`src/rtl/aoi_chk_pkg.sv`:
```
// Shared types and constants for the AOI response checker.
// The MISR constants are only consumed when AOI_CHK_MISR_EN is defined.
package aoi_chk_pkg;

   typedef enum logic [1:0] {
      IDLE = 2'd0,
      RUN  = 2'd1,
      DONE = 2'd2
   } chk_state_t;

   localparam logic [15:0] MISR_POLY = 16'h1021;
   localparam logic [15:0] MISR_SEED = 16'hFFFF;

   // Golden model of the AOI cell: y = ~((a & b) | (c & d)).
   function automatic logic aoi_ref(input logic a, input logic b,
                                    input logic c, input logic d);
      return ~((a & b) | (c & d));
   endfunction

endpackage

```
`src/rtl/aoi_misr.sv`:
```
// 16-bit MISR (x^16+x^12+x^5+1) compacting {a,b,c,d,y} of each accepted vector.
// Instantiated by aoi_resp_checker only when AOI_CHK_MISR_EN is defined.
module aoi_misr
   import aoi_chk_pkg::*;
(
   input  logic        clk,
   input  logic        rst_n,
   input  logic        clr,
   input  logic        en,
   input  logic [4:0]  din,
   output logic [15:0] sig
);

   logic [15:0] sig_next;

   // Galois-form shift with feedback, then fold the new sample into the low bits.
   always_comb begin
      sig_next = {sig[14:0], 1'b0} ^ (sig[15] ? MISR_POLY : 16'h0000) ^ {11'b0, din};
   end

   always_ff @(posedge clk or negedge rst_n) begin
      if (!rst_n) begin
         sig <= MISR_SEED;
      end else if (clr) begin
         sig <= MISR_SEED;
      end else if (en) begin
         sig <= sig_next;
      end
   end

endmodule

```
`config.mk`:
```
export PLATFORM = asap7
export DESIGN_NAME = aoi_misr
export DESIGN_NICKNAME = d
export VERILOG_FILES = /design/src/rtl/aoi_chk_pkg.sv /design/src/rtl/aoi_misr.sv
export SDC_FILE = /design/constraint.sdc
export NUM_CORES = 1
export LEC_CHECK = 0
export BUFFER_PORTS_ARGS = -buffer_cell BUFx2_ASAP7_75t_R
export CAP_MARGIN = 20
export CORE_ASPECT_RATIO = 1.4
export CORE_MARGIN = 0.75
export CORE_UTILIZATION = 49
export CORNER = WC
export CTS_BUF_LIST = BUFx2_ASAP7_75t_R BUFx4_ASAP7_75t_R BUFx8_ASAP7_75t_R
export CTS_CLUSTER_DIAMETER = 8
export DETAILED_ROUTE_END_ITERATION = 8
export PLACE_DENSITY = 0.78
export SETUP_SLACK_MARGIN = 5.0
export SLEW_MARGIN = 20
export SYNTH_ARGS = -nofsm -noshare
export SYNTH_HDL_FRONTEND = slang
export SYNTH_SLANG_ARGS = --single-unit
```
`constraint.sdc`:
```
# times in ps, capacitances in fF
create_clock -name clk -period 216 [get_ports clk]
set_clock_uncertainty 5 [all_clocks]
set_input_delay 21.6 -clock clk [delete_from_list [all_inputs] [get_ports clk]]
set_output_delay 21.6 -clock clk [all_outputs]
set_load 0.5 [all_outputs]
```
`asap7_excerpts/config.mk`:
```
# Some lines of asap7/config.mk
# The design's config.mk overrides what is set with ?=.
export DONT_USE_CELLS          = *x1p*_ASAP7* *xp*_ASAP7*
export DONT_USE_CELLS          += SDF* ICG*
export IO_PLACER_H             ?= M4
export IO_PLACER_V             ?= M5
export MIN_ROUTING_LAYER       ?= M2
export MIN_CLK_ROUTING_LAYER   ?= M4
export MAX_ROUTING_LAYER       ?= M7
```
`asap7_excerpts/tech.lef`:
```
# Some lines of asap7/lef/asap7_tech_1x_201209.lef
LAYER M2
  TYPE ROUTING ;
  DIRECTION HORIZONTAL ;
  WIDTH 0.018 ;
  PITCH 0.045 0.036 ;
END M2
LAYER M3
  TYPE ROUTING ;
  DIRECTION VERTICAL ;
  PITCH 0.036 ;
  WIDTH 0.018 ;
END M3
LAYER M4
  TYPE ROUTING ;
  DIRECTION HORIZONTAL ;
  PITCH 0.048 ;
  WIDTH 0.024 ;
END M4
LAYER M5
  TYPE ROUTING ;
  DIRECTION VERTICAL ;
  PITCH 0.048 ;
  WIDTH 0.024 ;
END M5
LAYER M6
  TYPE ROUTING ;
  DIRECTION HORIZONTAL ;
  PITCH 0.064 ;
  WIDTH 0.032 ;
END M6
LAYER M7
  TYPE ROUTING ;
  DIRECTION VERTICAL ;
  PITCH 0.064 ;
  WIDTH 0.032 ;
  TYPE ROUTING ;
  DIRECTION VERTICAL ;
END M7
# Some lines of asap7/lef/asap7sc7p5t_28_R_1x_220121a.lef
SITE asap7sc7p5t
  CLASS CORE ;
  SIZE 0.054 BY 0.270 ;
END asap7sc7p5t
```
`asap7_excerpts/setRC.tcl`:
```
# Some lines of asap7/setRC.tcl
# Resistance in kohm and capacitance in fF, per um of wire. Final timing uses extracted values instead.
set_layer_rc -layer M2 -resistance 4.62311E-02 -capacitance 1.84542E-01
set_layer_rc -layer M3 -resistance 3.63251E-02 -capacitance 1.53955E-01
set_layer_rc -layer M4 -resistance 2.03083E-02 -capacitance 1.89434E-01
set_layer_rc -layer M5 -resistance 1.93005E-02 -capacitance 1.71593E-01
set_layer_rc -layer M6 -resistance 1.18619E-02 -capacitance 1.76146E-01
set_layer_rc -layer M7 -resistance 1.25311E-02 -capacitance 1.47030E-01
set_wire_rc -signal -resistance 3.23151E-02 -capacitance 1.73323E-01
set_wire_rc -clock -resistance 5.13971E-02 -capacitance 1.44549E-01
```
`asap7_excerpts/cells.lib`:
```
/* Parts of the Liberty data used for synthesis and timing (excerpt, values as in the source). It
   holds, for a selection of cell families, the type with the most instances after synthesis of run
   1. Some cells of the worst setup path after layout of run 1 are included. Some of that path's
   arcs have their delay table, with only the index points near the path's slews and loads. Of an
   arc's conditions, only those that set its delay on the path are kept. Further tables are
   examples, with their first few index points only. Units and nominal conditions, the same in each
   file, are given once. Everything else is left out. */
/* asap7/lib/NLDM/asap7sc7p5t_AO_RVT_SS_nldm_211120.lib.gz */
library (asap7sc7p5t_AO_RVT_SS_nldm_211120) {
  delay_model : table_lookup;
  capacitive_load_unit (1,ff);
  leakage_power_unit : "1pW";
  time_unit : "1ps";
  voltage_unit : "1V";
  input_threshold_pct_fall : 50;
  input_threshold_pct_rise : 50;
  nom_temperature : 100;
  nom_voltage : 0.63;
  output_threshold_pct_fall : 50;
  output_threshold_pct_rise : 50;
  slew_lower_threshold_pct_fall : 10;
  slew_lower_threshold_pct_rise : 10;
  slew_upper_threshold_pct_fall : 90;
  slew_upper_threshold_pct_rise : 90;
  operating_conditions (PVT_0P63V_100C) {
    process : 1;
    temperature : 100;
    voltage : 0.63;
  }
  power_lut_template (power_template_7x7_x1) {
    variable_1 : input_transition_time;
    variable_2 : total_output_net_capacitance;
  }
  cell (AO21x1_ASAP7_75t_R) {
    area : 0.08748;
    leakage_power () {
      value : 1595.57;
    }
    pin (Y) {
      direction : output;
      function : "(A1 * A2) + (B)";
      internal_power () {
        related_pin : "B";
        when : "(!A1 * !A2)";
        rise_power (power_template_7x7_x1) {
          index_1 ("5, 10, 20");
          index_2 ("0.72, 1.44");
          values ( \
            "0.0825674, 0.085276", \
            "0.0801757, 0.0829891", \
            "0.0757783, 0.0782676" \
          );
        }
      }
    }
    pin (A1) {
      direction : input;
      capacitance : 0.514506;
    }
    pin (A2) {
      direction : input;
      capacitance : 0.528252;
    }
    pin (B) {
      direction : input;
      capacitance : 0.529141;
    }
  }
}
/* asap7/lib/NLDM/asap7sc7p5t_INVBUF_RVT_SS_nldm_220122.lib.gz */
library (asap7sc7p5t_INVBUF_RVT_SS_nldm_211120) {
  lu_table_template (delay_template_7x7_x1) {
    variable_1 : input_net_transition;
    variable_2 : total_output_net_capacitance;
  }
  cell (BUFx3_ASAP7_75t_R) {
    area : 0.08748;
    pin (Y) {
      direction : output;
      function : "A";
      timing () {
        related_pin : "A";
        timing_sense : positive_unate;
        timing_type : combinational;
        cell_fall (delay_template_7x7_x1) {
          index_1 ("40, 80");
          index_2 ("1.44, 2.88, 5.76");
          values ( \
            "37.0392, 40.4033, 46.0787", \
            "47.6339, 51.3206, 57.2445" \
          );
        }
      }
    }
    pin (A) {
      direction : input;
      capacitance : 0.587707;
    }
  }
  cell (INVx1_ASAP7_75t_R) {
    area : 0.04374;
    leakage_power () {
      value : 707.158;
    }
    pin (Y) {
      direction : output;
      function : "!A";
    }
    pin (A) {
      direction : input;
      capacitance : 0.578766;
    }
  }
}
/* asap7/lib/NLDM/asap7sc7p5t_OA_RVT_SS_nldm_211120.lib.gz */
library (asap7sc7p5t_OA_RVT_SS_nldm_211120) {
  lu_table_template (delay_template_7x7_x1) {
    variable_1 : input_net_transition;
    variable_2 : total_output_net_capacitance;
  }
  cell (OA21x2_ASAP7_75t_R) {
    area : 0.10206;
    pin (Y) {
      direction : output;
      function : "(A1 * B) + (A2 * B)";
      timing () {
        related_pin : "A2";
        timing_sense : positive_unate;
        timing_type : combinational;
        cell_rise (delay_template_7x7_x1) {
          index_1 ("5, 10, 20");
          index_2 ("1.44, 2.88, 5.76");
          values ( \
            "29.5848, 35.3592, 45.4641", \
            "31.1378, 36.9426, 47.0642", \
            "34.4244, 40.1702, 50.2731" \
          );
        }
      }
    }
    pin (A1) {
      direction : input;
      capacitance : 0.513005;
    }
    pin (A2) {
      direction : input;
      capacitance : 0.542924;
    }
    pin (B) {
      direction : input;
      capacitance : 0.531608;
    }
  }
}
/* asap7/lib/NLDM/asap7sc7p5t_SEQ_RVT_SS_nldm_220123.lib */
library (asap7sc7p5t_SEQ_RVT_SS_nldm_220123) {
  lu_table_template (delay_template_7x7) {
    variable_1 : input_net_transition;
    variable_2 : total_output_net_capacitance;
  }
  power_lut_template (passive_power_template_7x1) {
    variable_1 : input_transition_time;
  }
  cell (DFFASRHQNx1_ASAP7_75t_R) {
    area : 0.37908;
    leakage_power () {
      value : 4004.39;
    }
    pin (QN) {
      direction : output;
      function : "IQN";
      timing () {
        related_pin : "CLK";
        timing_sense : non_unate;
        timing_type : rising_edge;
        cell_fall (delay_template_7x7) {
          index_1 ("20, 40, 80");
          index_2 ("2.88, 5.76");
          values ( \
            "109.433, 129.978", \
            "116.347, 136.878", \
            "127.4, 147.952" \
          );
        }
      }
    }
    pin (CLK) {
      direction : input;
      capacitance : 0.433982;
      internal_power () {
        when : "(!D * !RESETN * !SETN * !QN)";
        rise_power (passive_power_template_7x1) {
          index_1 ("5, 10, 20");
          values ( \
            "0.212268, 0.210696, 0.208206" \
          );
        }
      }
    }
    pin (D) {
      direction : input;
      capacitance : 0.527811;
    }
    pin (RESETN) {
      direction : input;
      capacitance : 0.704025;
    }
    pin (SETN) {
      direction : input;
      capacitance : 1.02641;
    }
    ff (IQN,IQNN) {
      clear : "!SETN";
      clocked_on : "CLK";
      next_state : "!D";
      preset : "!RESETN";
    }
  }
}
/* asap7/lib/NLDM/asap7sc7p5t_SIMPLE_RVT_SS_nldm_211120.lib.gz */
library (asap7sc7p5t_SIMPLE_RVT_SS_nldm_211120) {
  lu_table_template (delay_template_7x7_x1) {
    variable_1 : input_net_transition;
    variable_2 : total_output_net_capacitance;
  }
  cell (XOR2x2_ASAP7_75t_R) {
    area : 0.16038;
    pin (Y) {
      direction : output;
      function : "(A * !B) + (!A * B)";
      timing () {
        related_pin : "A";
        timing_sense : negative_unate;
        timing_type : combinational;
        when : "B";
        cell_rise (delay_template_7x7_x1) {
          index_1 ("10, 20, 40");
          index_2 ("1.44, 2.88");
          values ( \
            "49.1874, 55.1275", \
            "52.5122, 58.5064", \
            "58.6494, 64.6361" \
          );
        }
      }
    }
    pin (A) {
      direction : input;
      capacitance : 0.847255;
    }
    pin (B) {
      direction : input;
      capacitance : 0.901156;
    }
  }
}
```
Word level (Yosys, flattened, before mapping):

Cells that the tools add are included.

* add/sub/neg operators: 0
* $mul: 0
* divide/modulo/power cells: 0
* order comparisons: 0
* equality and inequality tests: 0
* shift operators: 0
* mux-type cells: 3
* bitwise operators: 2
* reductions and logical operators: 1

Operators by type and width (count)
* 2-to-1 mux 16 bit: 2
* XOR 16 x 13 -> 16 bit: 1
* XOR 16 x 5 -> 16 bit: 1
* 2-to-1 mux 13 bit: 1
* nonzero test 2 bit: 1

* register bits: 16
* bits in latches: 0
* bits in writable memories: 0
* memory bits (read-only): 0
* input bits: 9
* output and inout bits: 16
* memories: 0

Logic depth before layout (Yosys ltp):

Gate-level depths: netlist of run 1.

* word-level depth: 5
* gate-level depth with buffers: 5

Worst setup path after synthesis of run 1:

No wires, ideal clock.

* path type: reg-to-reg
* start point: register sig[15]
* end point: register sig[5]
* library setup time: 34.0 ps
* arrival: 198.4 ps
* required time: 177.0 ps
* slack: -21.4 ps
* cell stages (with the launch flop): 3
* path buffers: 0
* cell sequence: DFFASRHQNx1 -> XOR2x2 -> OA21x2

* longest elaborated chain between the ends: 5

RTL lines
* start: declaration: RTL line aoi_misr.sv:11 `output logic [15:0] sig`
* start signal: assignment: RTL line aoi_misr.sv:27 `sig <= sig_next;`
* 2-to-1 mux 13 bit: RTL line aoi_misr.sv:18 `sig_next = {sig[14:0], 1'b0} ^ (sig[15] ? MISR_POLY : 16'h0000) ^ {11'b0, din};`
* XOR 16 x 13 -> 16 bit: RTL line aoi_misr.sv:18
* XOR 16 x 5 -> 16 bit: RTL line aoi_misr.sv:18
* 2-to-1 mux 16 bit: RTL line aoi_misr.sv:26 `end else if (en) begin`
* 2-to-1 mux 16 bit: RTL line aoi_misr.sv:24 `end else if (clr) begin`

Every way passes these cells. The select of a mux whose other input is x is not followed.
A chain may end at the register's enable or synchronous reset.

Worst setup path in the final report of run 1:

* start point: register sig[15]
* end point: register sig[12]

Same word-level chain as after synthesis.

Cells and area after synthesis of run 1, for the excerpt's cell types:

Cells by type
* AO21x1: count 19, area of all instances 1.662 sq um
* DFFASRHQNx1: count 16, area of all instances 6.065 sq um
* INVx1: count 16, area of all instances 0.700 sq um
* XOR2x2: count 2, area of all instances 0.321 sq um
* OA21x2: count 2, area of all instances 0.204 sq um
* BUFx3: count 1, area of all instances 0.087 sq um
* other types (10): count 32, area of all instances 3.616 sq um
* total: count 88, area of all instances 12.655 sq um

Worst setup path after layout of run 1, arc by arc:

Extracted parasitics: loads include the wires, and delays are computed at the effective capacitance, not at the whole load.

* path type: reg-to-reg
* launch clock arrival: 66.0 ps

Arcs
* DFFASRHQNx1: pins CLK->QN, edge in and out rise->fall, wire delay to the input 0.0 ps, slew at the input 44.7 ps, fanout 5, load capacitance 3.44 fF, arc delay 121.5 ps
* BUFx3: pins A->Y, edge in and out fall->fall, wire delay to the input 0.4 ps, slew at the input 66.7 ps, fanout 1, load capacitance 0.94 fF, arc delay 42.8 ps
* XOR2x2: pins A->Y, edge in and out fall->rise, wire delay to the input 0.1 ps, slew at the input 13.2 ps, fanout 1, load capacitance 0.84 fF, arc delay 47.7 ps
* OA21x2: pins A2->Y, edge in and out rise->rise, wire delay to the input 0.1 ps, slew at the input 15.6 ps, fanout 1, load capacitance 0.91 fF, arc delay 30.8 ps

* arrival: 309.5 ps
* required time: 250.2 ps
* slack: -59.3 ps

==> results.md, run 1 <==
- Status: finished with violations
- Failing checks: hold timing, setup timing
- CTS H-tree lvls: 1
- Die area: roughly 44 µm²
- Synth unique cells: 16
- Die Y: between 7 and 8 µm
- Final hold slack: -1.05 ps
- Critical Path Start Type: flip-flop
- Vias in the first global route: 986
- GR Util All Layers: 7.59%
- DRC violations left: 0
- Via count: between 1000 and 1500
- Vias per cell: a little over 5
- WS Path Type: reg2reg
- Fmax: 3630 MHz
- Reg2Reg Setup Slack: -59 ps
- HPWL Detailed: roughly 160 µm
- Core area: approximately 25 µm²
- Maximum buffer depth of the clock tree: 2
- Pin count of the biggest net entering global routing: 17
- Largest register FFs: 16
- Hold/Removal Path Class: in2async
- FF-to-FF End: sig[12]$_DFFE_PN1P_
- Final worst slack: -59.3 ps
- Tot Pwr: around 150 µW
- Max IR drop VDD: ~0.0039 V
- CTS tree: done
- Setup TNS: -1224 ps
- Final wirelength: approximately 280 µm
- WL/cell: 1.32 µm
- Critical path required time: 250 ps
- CTS buffer count: 3
- M3 Wirelength: 148 µm
- Final period util: 127%
- CP arrival: 310 ps
- Top cells by area, synth: DFFASRHQNx1 (48%), AO21x1 (13%), NAND2x1 (6.9%)
- Ys flop type: DFFASRHQNx1
- Tmin final: 275 ps
- Reg with most FFs: sig
- Yosys top cell by area: DFFASRHQNx1
- Critical path origin: sig[15]$_DFFE_PN1P_
- Drt first pass iters: 2
- Leak: between 200 and 300 nW
- Cell Pwr Density: between 7000 and 8000 nW/µm²
- Clock slew at reported path FFs: ~45 ps
- Endpoints failing setup: 32
- Commonest cells in the netlist: AO21x1 (19), DFFASRHQNx1 (16), INVx1 (16)
- XOR/XNOR Fraction of Synth Area: roughly 8.9%
- Combinational family with the most area after synthesis: simple AND/OR/NAND/NOR gates
- Crit. End Element: flip-flop
- Nets: approximately 180
- Cells after Synth: roughly 90
- Mean Syn Cell Area: 0.144 µm²
- Grt total ovfl: 0
- Worst R2R Path Depth: 3
- Mapped cell area: 12.7 µm²
- Post-synthesis adder-cell area fraction: 0%
- Slew HR: between 50% and 60%
- First-pass GRT wire length: about 420 µm
- Yosys warns: 1
- Fill cells: ~110
- Die X: 5.80 µm
- Layout cell share with drive strength beyond 1: between 50 and 60%
- Final Hold Fails: 4
- Most frequent cell after synthesis: AO21x1
- Final slew viol count: 0
- N_diodes: 0
- Top flop regs: sig: 16 flops
- IO Pins: 25
- Routability congestion estimate: 0.491
- M4 wire length: 31 µm
- Initial Util: about 50%
- # clock sinks: 16
- Max-cap violation count: 0
- Num rows: 22
- FFs w/ async S/R, synth: 100%
- Register area share after synthesis: between 40% and 50%
- Post-route ant nets: 0
- Number of synthesized register bits: 16
- Wire length on M2: between 80 and 90 µm
- Clock latency on the worst-skew pair: 66 ps
- Area grow syn2layout: 57.1%
- RSZ-0062 raised after global routing: yes
- Post-synthesis compound-gate area fraction: about 15%
- Worst Path Max Fanout: 5
- Port bufs: 24
- Share of Yosys cell area claimed by the top area cell type: approximately 48%
- Area fraction in and, or, nand and nor cells after synthesis: 15.4%
- Clock root buffer: BUFx2
- Slew @ Worst Pin: 145 ps
- Critical path capture point: sig[12]$_DFFE_PN1P_
- Worst R2R Start: sig[15]$_DFFE_PN1P_
- DRT iter0 DRCs: 18
## per-layer routing
metal	GRT usage, %	vias to the layer above	part of all wire [%]
M1	-	403	-
M2	15.1	566	29
M3	15.8	79	53
M4	2.42	21	11
M5	3.75	0	5.4
M6	0	0	0
M7	0	-	0
## cells by family after synthesis
group,Yosys count
AND/OR/NAND/NOR,21
flip-flops,16
AO/OA/AOI/OAI,21
other,1
buffers and inverters,22
XOR/XNOR,7
## power breakdown
part           internal [mW]  switching (mW)
sequential            0.0632         0.00196
clock                 0.0233          0.0219
combinational         0.0219          0.0160
## worst min-delay path by stage
stage | from | endpoint | slack (ps) | cells after the start
3_5_place_dp | rst_n | sig[3]$_DFFE_PN1P_ | 60 | 1
3_3_place_gp | rst_n | sig[3]$_DFFE_PN1P_ | 60 | 1
4_1_cts | rst_n | sig[3]$_DFFE_PN1P_ | 2 | 2
6_report | rst_n | sig[3]$_DFFE_PN1P_ | -1 | 2
5_1_grt | rst_n | sig[4]$_DFFE_PN1P_ | 1 | 2
2_1_floorplan | rst_n | sig[0]$_DFFE_PN1P_ | -26 | 0
## placed cells by master (no fill, tap or decap), types with 2 or more instances in the layout
cell,Yosys,routed
XOR2x2,2,2
BUFx2,0,22
DFFASRHQNx1,16,16
INVx2,1,10
XNOR2x2,5,5
OA21x2,2,2
AO21x1,19,19
AND2x2,7,2
INVx1,16,7
AND2x4,2,7
BUFx3,1,44
TIEHIx1,1,16
NAND2x1,10,10
OR3x1,2,2
## repair_timing
action	in CTS	in global routing
setup endpoints to repair	32	32
hold endpoints to repair	16	0
hold buffers	1	0
setup buffers	19	7
gates resized for setup	44	9
pin swaps	1	1
## layout make-up
type                            instances  area (µm²)  share of cell area, %
Clock buffer                            4       0.394                   1.98
Tie cell                               16       0.700                   3.52
Inverter                               18       0.977                   4.91
Tap cell                               44        1.28                   6.45
Timing Repair Buffer                   63        5.23                   26.3
Multi-Input combinational cell         49        5.23                   26.3
Sequential cell                        16        6.07                   30.5
## metrics by stage
stage | utilization [%] | setup slack (ps) | instances | area, µm² | hold slack, ps
global placement | 65.1 | -23.4 | 179 | 16.5 | 60.2
finish | 78.5 | -59.3 | 210 | 19.9 | -1.05
CTS | 75.1 | -53.7 | 203 | 19.0 | 1.77
floorplan | - | -20.2 | 103 | 13.3 | -26.2
global route | 78.5 | -67.8 | 210 | 19.9 | 1.20
detailed placement | 65.1 | -28.0 | 179 | 16.5 | 60.4
## critical path, stage by stage, from the launching register on
cell and delay [ps]:
DFFASRHQNx1 122, BUFx3 43, XOR2x2 48, OA21x2 31
Power figures use the tool's default switching activity.
==> run 2, diff against run 1 <==
==> config.mk (replaced) <==
export PLATFORM = asap7
export DESIGN_NAME = aoi_misr
export DESIGN_NICKNAME = d
export VERILOG_FILES = /design/src/rtl/aoi_chk_pkg.sv /design/src/rtl/aoi_misr.sv
export SDC_FILE = /design/constraint.sdc
export NUM_CORES = 1
export LEC_CHECK = 0
export BUFFER_PORTS_ARGS = -buffer_cell BUFx2_ASAP7_75t_R
export CAP_MARGIN = 0
export CORE_ASPECT_RATIO = 1.4
export CORE_MARGIN = 0.75
export CORE_UTILIZATION = 47
export CORNER = WC
export CTS_BUF_LIST = BUFx8_ASAP7_75t_R BUFx16f_ASAP7_75t_R
export CTS_CLUSTER_DIAMETER = 8
export DETAILED_ROUTE_END_ITERATION = 8
export PLACE_DENSITY = 0.75
export SETUP_SLACK_MARGIN = 5.0
export SLEW_MARGIN = 20
export SYNTH_ARGS = -nofsm -noshare
export SYNTH_HDL_FRONTEND = slang
export SYNTH_SLANG_ARGS = --single-unit
export TNS_END_PERCENT = 50
==> results.md, run 2 (synthesis results as in run 1) <==
- Crit. End Element: output port
- Final hold slack: 12.0 ps (+13.1 ps)
- Drt first pass iters: 2 (unchanged)
- Cell Pwr Density: 8480 nW/µm² (+14%)
- Fmax: 3890 MHz (+7.1%)
- Clock latency on the worst-skew pair: 61 ps (-6 ps)
- N_diodes: 0 (unchanged)
- Final wirelength: 230 µm (-17%)
- Grt total ovfl: 0 (unchanged)
- Top flop regs: sig: 16 flops
- Commonest non-fill, non-tap cell in the layout: BUFx3
- Most frequent cells in the layout: BUFx3 (34), AO21x1 (19), DFFASRHQNx1 (16), TIEHIx1 (16), BUFx2 (15)
- WL/cell: 1.17 µm (-11%)
- CTS buffer count: 3 (unchanged)
- Critical Path Start Type: flip-flop
- Vias in the first global route: 948 (-3.9%)
- Tmin final: 257 ps (-18.2 ps)
- Reg with most FFs: sig
- Clock slew at reported path FFs: 19 ps (-26 ps)
- Max-cap violation count: 0 (unchanged)
- Die Y: 7.64 µm (+1.7%)
- Num rows: 22 (unchanged)
- WS Path Type: reg2out
- Core area: 26.0 µm² (+2.5%)
- GR Util All Layers: 7.00% (-0.59 points)
- Worst Path Max Fanout: 2 (-3)
- Layout cell share with drive strength beyond 1: 53.3% (-4.5 points)
- Final period util: 119% (-8.4 points)
- Non-filler cells, final: 196 (-6.7%)
- Die X: 5.89 µm (+1.6%)
- Pin count of the biggest net entering global routing: 17 (unchanged)
- Maximum buffer depth of the clock tree: 2 (unchanged)
- Initial Util: 48.7% (-1.2 points)
- HPWL Detailed: 157 µm (+0.58%)
- Slew HR: 53.9% (-0.77 points)
- Status: finished with violations
- Final worst slack: -41.1 ps (+18.2 ps)
- RSZ-0062 raised after global routing: yes
- Vias per cell: 4.90 (-3.7%)
- Hold/Removal Path Class: in2reg
- DRC violations left: 0 (unchanged)
- # clock sinks: 16 (unchanged)
- Critical path required time: 189 ps (-61 ps)
- Final Hold Fails: 0 (-4)
- Via count: 961 (-10%)
- CP arrival: 231 ps (-79 ps)
- Failing checks: setup timing
- Fill cells: 141 (+24%)
- Pre-CTS setup slack: -24.8 ps (+3.23 ps)
- Multi-input gate area: 4.94 µm² (-5.6%)
- Leak: 233 nW (-14%)
- Reg area: 6.07 µm² (unchanged)
- Max IR drop VDD: 0.00646 V (+67%)
- Nets: 163 (-7.4%)
- Util after Layout: 71.9% (-6.5 points)
- Largest register FFs: 16 (unchanged)
- Die area: 45.0 µm² (+3.3%)
- CTS tree: done
- Routability congestion estimate: 0.482 (-2.0%)
- DRT iter0 DRCs: 11 (-7)
- Area grow syn2layout: 47.7%
- Post-route ant nets: 0 (unchanged)
- Slew @ Worst Pin: 148 ps (+2.46 ps)
- Endpoints failing setup: 28 (-13%)
- Port bufs: 24 (unchanged)
- Setup TNS: -700 ps (+524 ps)
- First-pass GRT wire length: 395 µm (-5.0%)
- Final slew viol count: 0 (unchanged)
- IO Pins: 25 (unchanged)
- Cells after DPL: 179 (unchanged)
- CTS H-tree lvls: 1 (unchanged)
- Clock root buffer: BUFx8
## run 2: cell types whose count changed in the layout (fill, tap and decap cells not counted), sizes merged
cell and delta:
BUF -14
## run 2: critical path, cell delays in order (launching register included)
cell	delay (ps)
DFFASRHQNx1	95
INVx1	25
BUFx3	28
BUFx3	21
## run 2: report_power, final
group / internal, mW / switching, mW
logic: 0.0201 / 0.0148
registers: 0.0639 / 0.00187
clock network: 0.0369 / 0.0207
total: 0.121 / 0.0374
## run 2: worst paths after layout
| check | cells after the start | slack (ps) | endpoint | start |
|---|---|---|---|---|
| worst max-delay path | 3 | -41 | sig[12] | sig[12]$_DFFE_PN1P_ |
| worst min-delay path | 3 | 12 | sig[11]$_DFFE_PN1P_ | clr |
| worst max register to register | 4 | -37 | sig[13]$_DFFE_PN1P_ | sig[12]$_DFFE_PN1P_ |
| worst min register to register | 3 | 117 | sig[7]$_DFFE_PN1P_ | sig[6]$_DFFE_PN1P_ |
| max in group asynchronous | 2 | 131 | sig[0]$_DFFE_PN1P_ | rst_n |
| min in group asynchronous | 2 | 12 | sig[8]$_DFFE_PN1P_ | rst_n |
## run 2: cell type report
cell class | instances | share of cell area, %
sequential | 16 | 32.4
multi-input combinational | 49 | 26.4
timing repair buffer | 50 | 22.5
tap | 44 | 6.86
inverter | 18 | 5.15
tie | 16 | 3.74
clock buffer | 3 | 2.81
## run 2: through the flow
step / total power, mW / area, µm²
after floorplan: 0.0871 / 13.3
final: 0.159 / 18.7
after detailed placement: 0.0950 / 16.5
after global placement: 0.0948 / 16.5
after global routing: 0.164 / 18.7
after CTS: 0.158 / 18.6
## run 2: timing repair
| action | in CTS | in global routing |
|---|---|---|
| hold endpoints to repair | 16 | 0 |
| setup buffers | 12 | 1 |
| setup endpoints to repair | 32 | 32 |
| gates resized for setup | 37 | 3 |
| hold buffers | 1 | 0 |
| pin swaps | 1 | 2 |
## run 2: per-layer routing
layer / GRT usage (%) / up-vias / share of wire, % / wire, µm
M7: 0 / - / 0 / 0
M6: 0 / 0 / 0 / 0
M5: 3.28 / 0 / 6.1 / 14
M4: 2.96 / 20 / 7.8 / 18
M3: 14.4 / 47 / 52 / 120
M2: 13.6 / 518 / 33 / 77
M1: - / 376 / - / -
==> run 3, diff against run 2 <==
--- a/config.mk
+++ b/config.mk
@@ -9,12 +9,12 @@
 export CAP_MARGIN = 0
 export CORE_ASPECT_RATIO = 1.4
 export CORE_MARGIN = 0.75
-export CORE_UTILIZATION = 47
+export CORE_UTILIZATION = 55
 export CORNER = WC
 export CTS_BUF_LIST = BUFx8_ASAP7_75t_R BUFx16f_ASAP7_75t_R
 export CTS_CLUSTER_DIAMETER = 8
 export DETAILED_ROUTE_END_ITERATION = 8
-export PLACE_DENSITY = 0.75
+export PLACE_DENSITY = 0.83
 export SETUP_SLACK_MARGIN = 5.0
 export SLEW_MARGIN = 20
 export SYNTH_ARGS = -nofsm -noshare
==> constraint.sdc (replaced) <==
# times in ps, capacitances in fF
create_clock -name clk -period 297 [get_ports clk]
set_clock_uncertainty 5 [all_clocks]
set_input_delay 29.7 -clock clk [delete_from_list [all_inputs] [get_ports clk]]
set_output_delay 29.7 -clock clk [all_outputs]
set_load 0.5 [all_outputs]
==> results.md, run 3 (synthesis results as in run 1) <==
- Largest register FFs: 16 (unchanged)
- Critical path required time: 262 ps (+73 ps)
- Area grow syn2layout: 27.0%
- Vias in the first global route: 870 (-8.2%)
- M4 Track Usage GR: 2.63% (-0.33 points)
- Nets: 138 (-15%)
- DRT iter0 DRCs: 5 (-6)
- Setup TNS: 0 ps (+700 ps)
- Final period util: 91.4%
- Final worst slack: 25.5 ps (+66.6 ps)
- Cell Chain, Critical Path: INVx1, BUFx2
- Non-filler cells, final: 167 (-15%)
- Die area: 39.9 µm² (-11%)
- Worst Path Max Fanout: 5 (+3)
- Status: complete, no violations
- Most frequent cells in the layout: BUFx2 (25), AO21x1 (19), INVx1 (16), DFFASRHQNx1 (16), TIEHIx1 (16)
- Post-CTS Setup Inserts: 0 (-12)
- WS Path Type: reg2out
- Final wirelength: 198 µm (-14%)
- Cell Pwr Density: 6750 nW/µm² (-20%)
- Grt total ovfl: 0 (unchanged)
- Pre-CTS setup slack: 46.7 ps (+71.5 ps)
- Grt peak-use layer: M3
- CTS resizes: 0 (-100%)
- CTS H-tree lvls: 1 (unchanged)
- M2 Use GR: 13.9% (+0.35 points)
- Util after Layout: 74.5% (+2.5 points)
- Die X: 5.55 µm (-5.6%)
- Clock latency on the worst-skew pair: 61 ps (about the same)
- Hold-fix buffers, CTS: 1 (unchanged)
- Tmin final: ~270 ps
- Fill cells: 124 (-12%)
- CTS tree: done
- Crit. End Element: output port
- Pin count of the biggest net entering global routing: 19 (+2)
- Endpoints failing setup: 0 (-100%)
- Max IR drop VDD: 0.00299 V (-54%)
- Core area: 21.6 µm² (-17%)
- Fmax: approximately 3700 MHz
- Clock root buffer: BUFx8
- Drt first pass iters: 2 (unchanged)
- CTS buffer count: 3 (unchanged)
- Slew @ Worst Pin: 143 ps (-4.40 ps)
- Layout cell share with drive strength beyond 1: 37.8% (-15 points)
- Final slew viol count: 0 (unchanged)
- IO Pins: 25 (unchanged)
- Cells after DPL: 163 (-8.9%)
- Leak: 163 nW (-30%)
- Via count: 830 (-14%)
- GR Util All Layers: 7.10% (+0.10 points)
- Routability congestion estimate: 0.467 (-3.1%)
- Commonest non-fill, non-tap cell in the layout: BUFx2
- Top flop regs: sig: 16 flops
- Vias per cell: 4.97 (+1.4%)
- Slew HR: 55.3% (+1.4 points)
- Hold/Removal Path Class: in2async
- Slowest stage delay, CP: 121 ps (+26 ps)
- DRC violations left: 0 (unchanged)
- HPWL Detailed: 154 µm (-1.9%)
- Initial Util: 58.6% (+9.9 points)
- Slowest-stage cell, CP: DFFASRHQNx1
- RSZ-0062 raised after global routing: no
- First-pass GRT wire length: 344 µm (-13%)
- Multi-input gate area: 4.94 µm² (unchanged)
- Reg with most FFs: sig
- M3 Usage GRT: 14.5% (+0.074 points)
- Critical Path Start Type: flip-flop
- Post-route ant nets: 0 (unchanged)
- Final Hold Fails: 0 (unchanged)
- Maximum buffer depth of the clock tree: 2 (unchanged)
- CP arrival: 237 ps (+6 ps)
- Num rows: 20 (-9.1%)
- Max-cap violation count: 0 (unchanged)
- Final hold slack: 19.1 ps (+7.03 ps)
- # clock sinks: 16 (unchanged)
- N_diodes: 0 (unchanged)
- Die Y: 7.18 µm (-6.1%)
- Clock slew at reported path FFs: 19 ps (about the same)
- Port bufs: 24 (unchanged)
- Reg area: 6.07 µm² (unchanged)
- WL/cell: 1.19 µm (+1.0%)
-- run 3: critical path: cells and delay by family, from the launching register on --
family | cells | cell delay, ps
buffers and inverters | 2 | 55
DFF | 1 | 121
-- run 3: final timing paths --
| check | from | endpoint | slack, ps | depth (start not counted) |
|---|---|---|---|---|
| setup / recovery | sig[15]$_DFFE_PN1P_ | sig[15] | 25 | 2 |
| hold / removal | rst_n | sig[7]$_DFFE_PN1P_ | 19 | 2 |
| setup reg to reg | sig[15]$_DFFE_PN1P_ | sig[5]$_DFFE_PN1P_ | 46 | 2 |
| hold reg to reg | sig[9]$_DFFE_PN1P_ | sig[9]$_DFFE_PN1P_ | 104 | 2 |
| max in group asynchronous | rst_n | sig[9]$_DFFE_PN1P_ | 207 | 2 |
| min in group clk | din[2] | sig[2]$_DFFE_PN1P_ | 33 | 3 |
-- run 3: final cells by class --
class,instances,area share (%)
clock buffer,3,3.27
inverter,18,5.26
multi-input combinational,49,30.8
sequential,16,37.7
tap,40,7.26
tie,16,4.36
timing repair buffer,25,11.3
-- run 3: through the flow --
stage	cell area, µm²	total power [mW]
after global placement	15.5	0.0673
after detailed placement	15.5	0.0676
final	16.1	0.108
after floorplan	13.3	0.0634
after global routing	16.1	0.112
after CTS	16.1	0.110
-- run 3: power by group --
part / leakage (nW) / internal, mW / total [mW] / switching (mW)
Sequential: 47.3 / 0.0465 / 0.0482 / 0.00165
Clock: 9.90 / 0.0268 / 0.0415 / 0.0147
Combinational: 106 / 0.00966 / 0.0187 / 0.00895
-- run 3: layer usage --
metal	part of all wire [%]	routed length (µm)	up-vias
M1	-	-	326
M2	32	64	438
M3	52	102	46
M4	8.1	16	20
M5	7.1	14	0
M6	0	0	0
M7	0	0	-
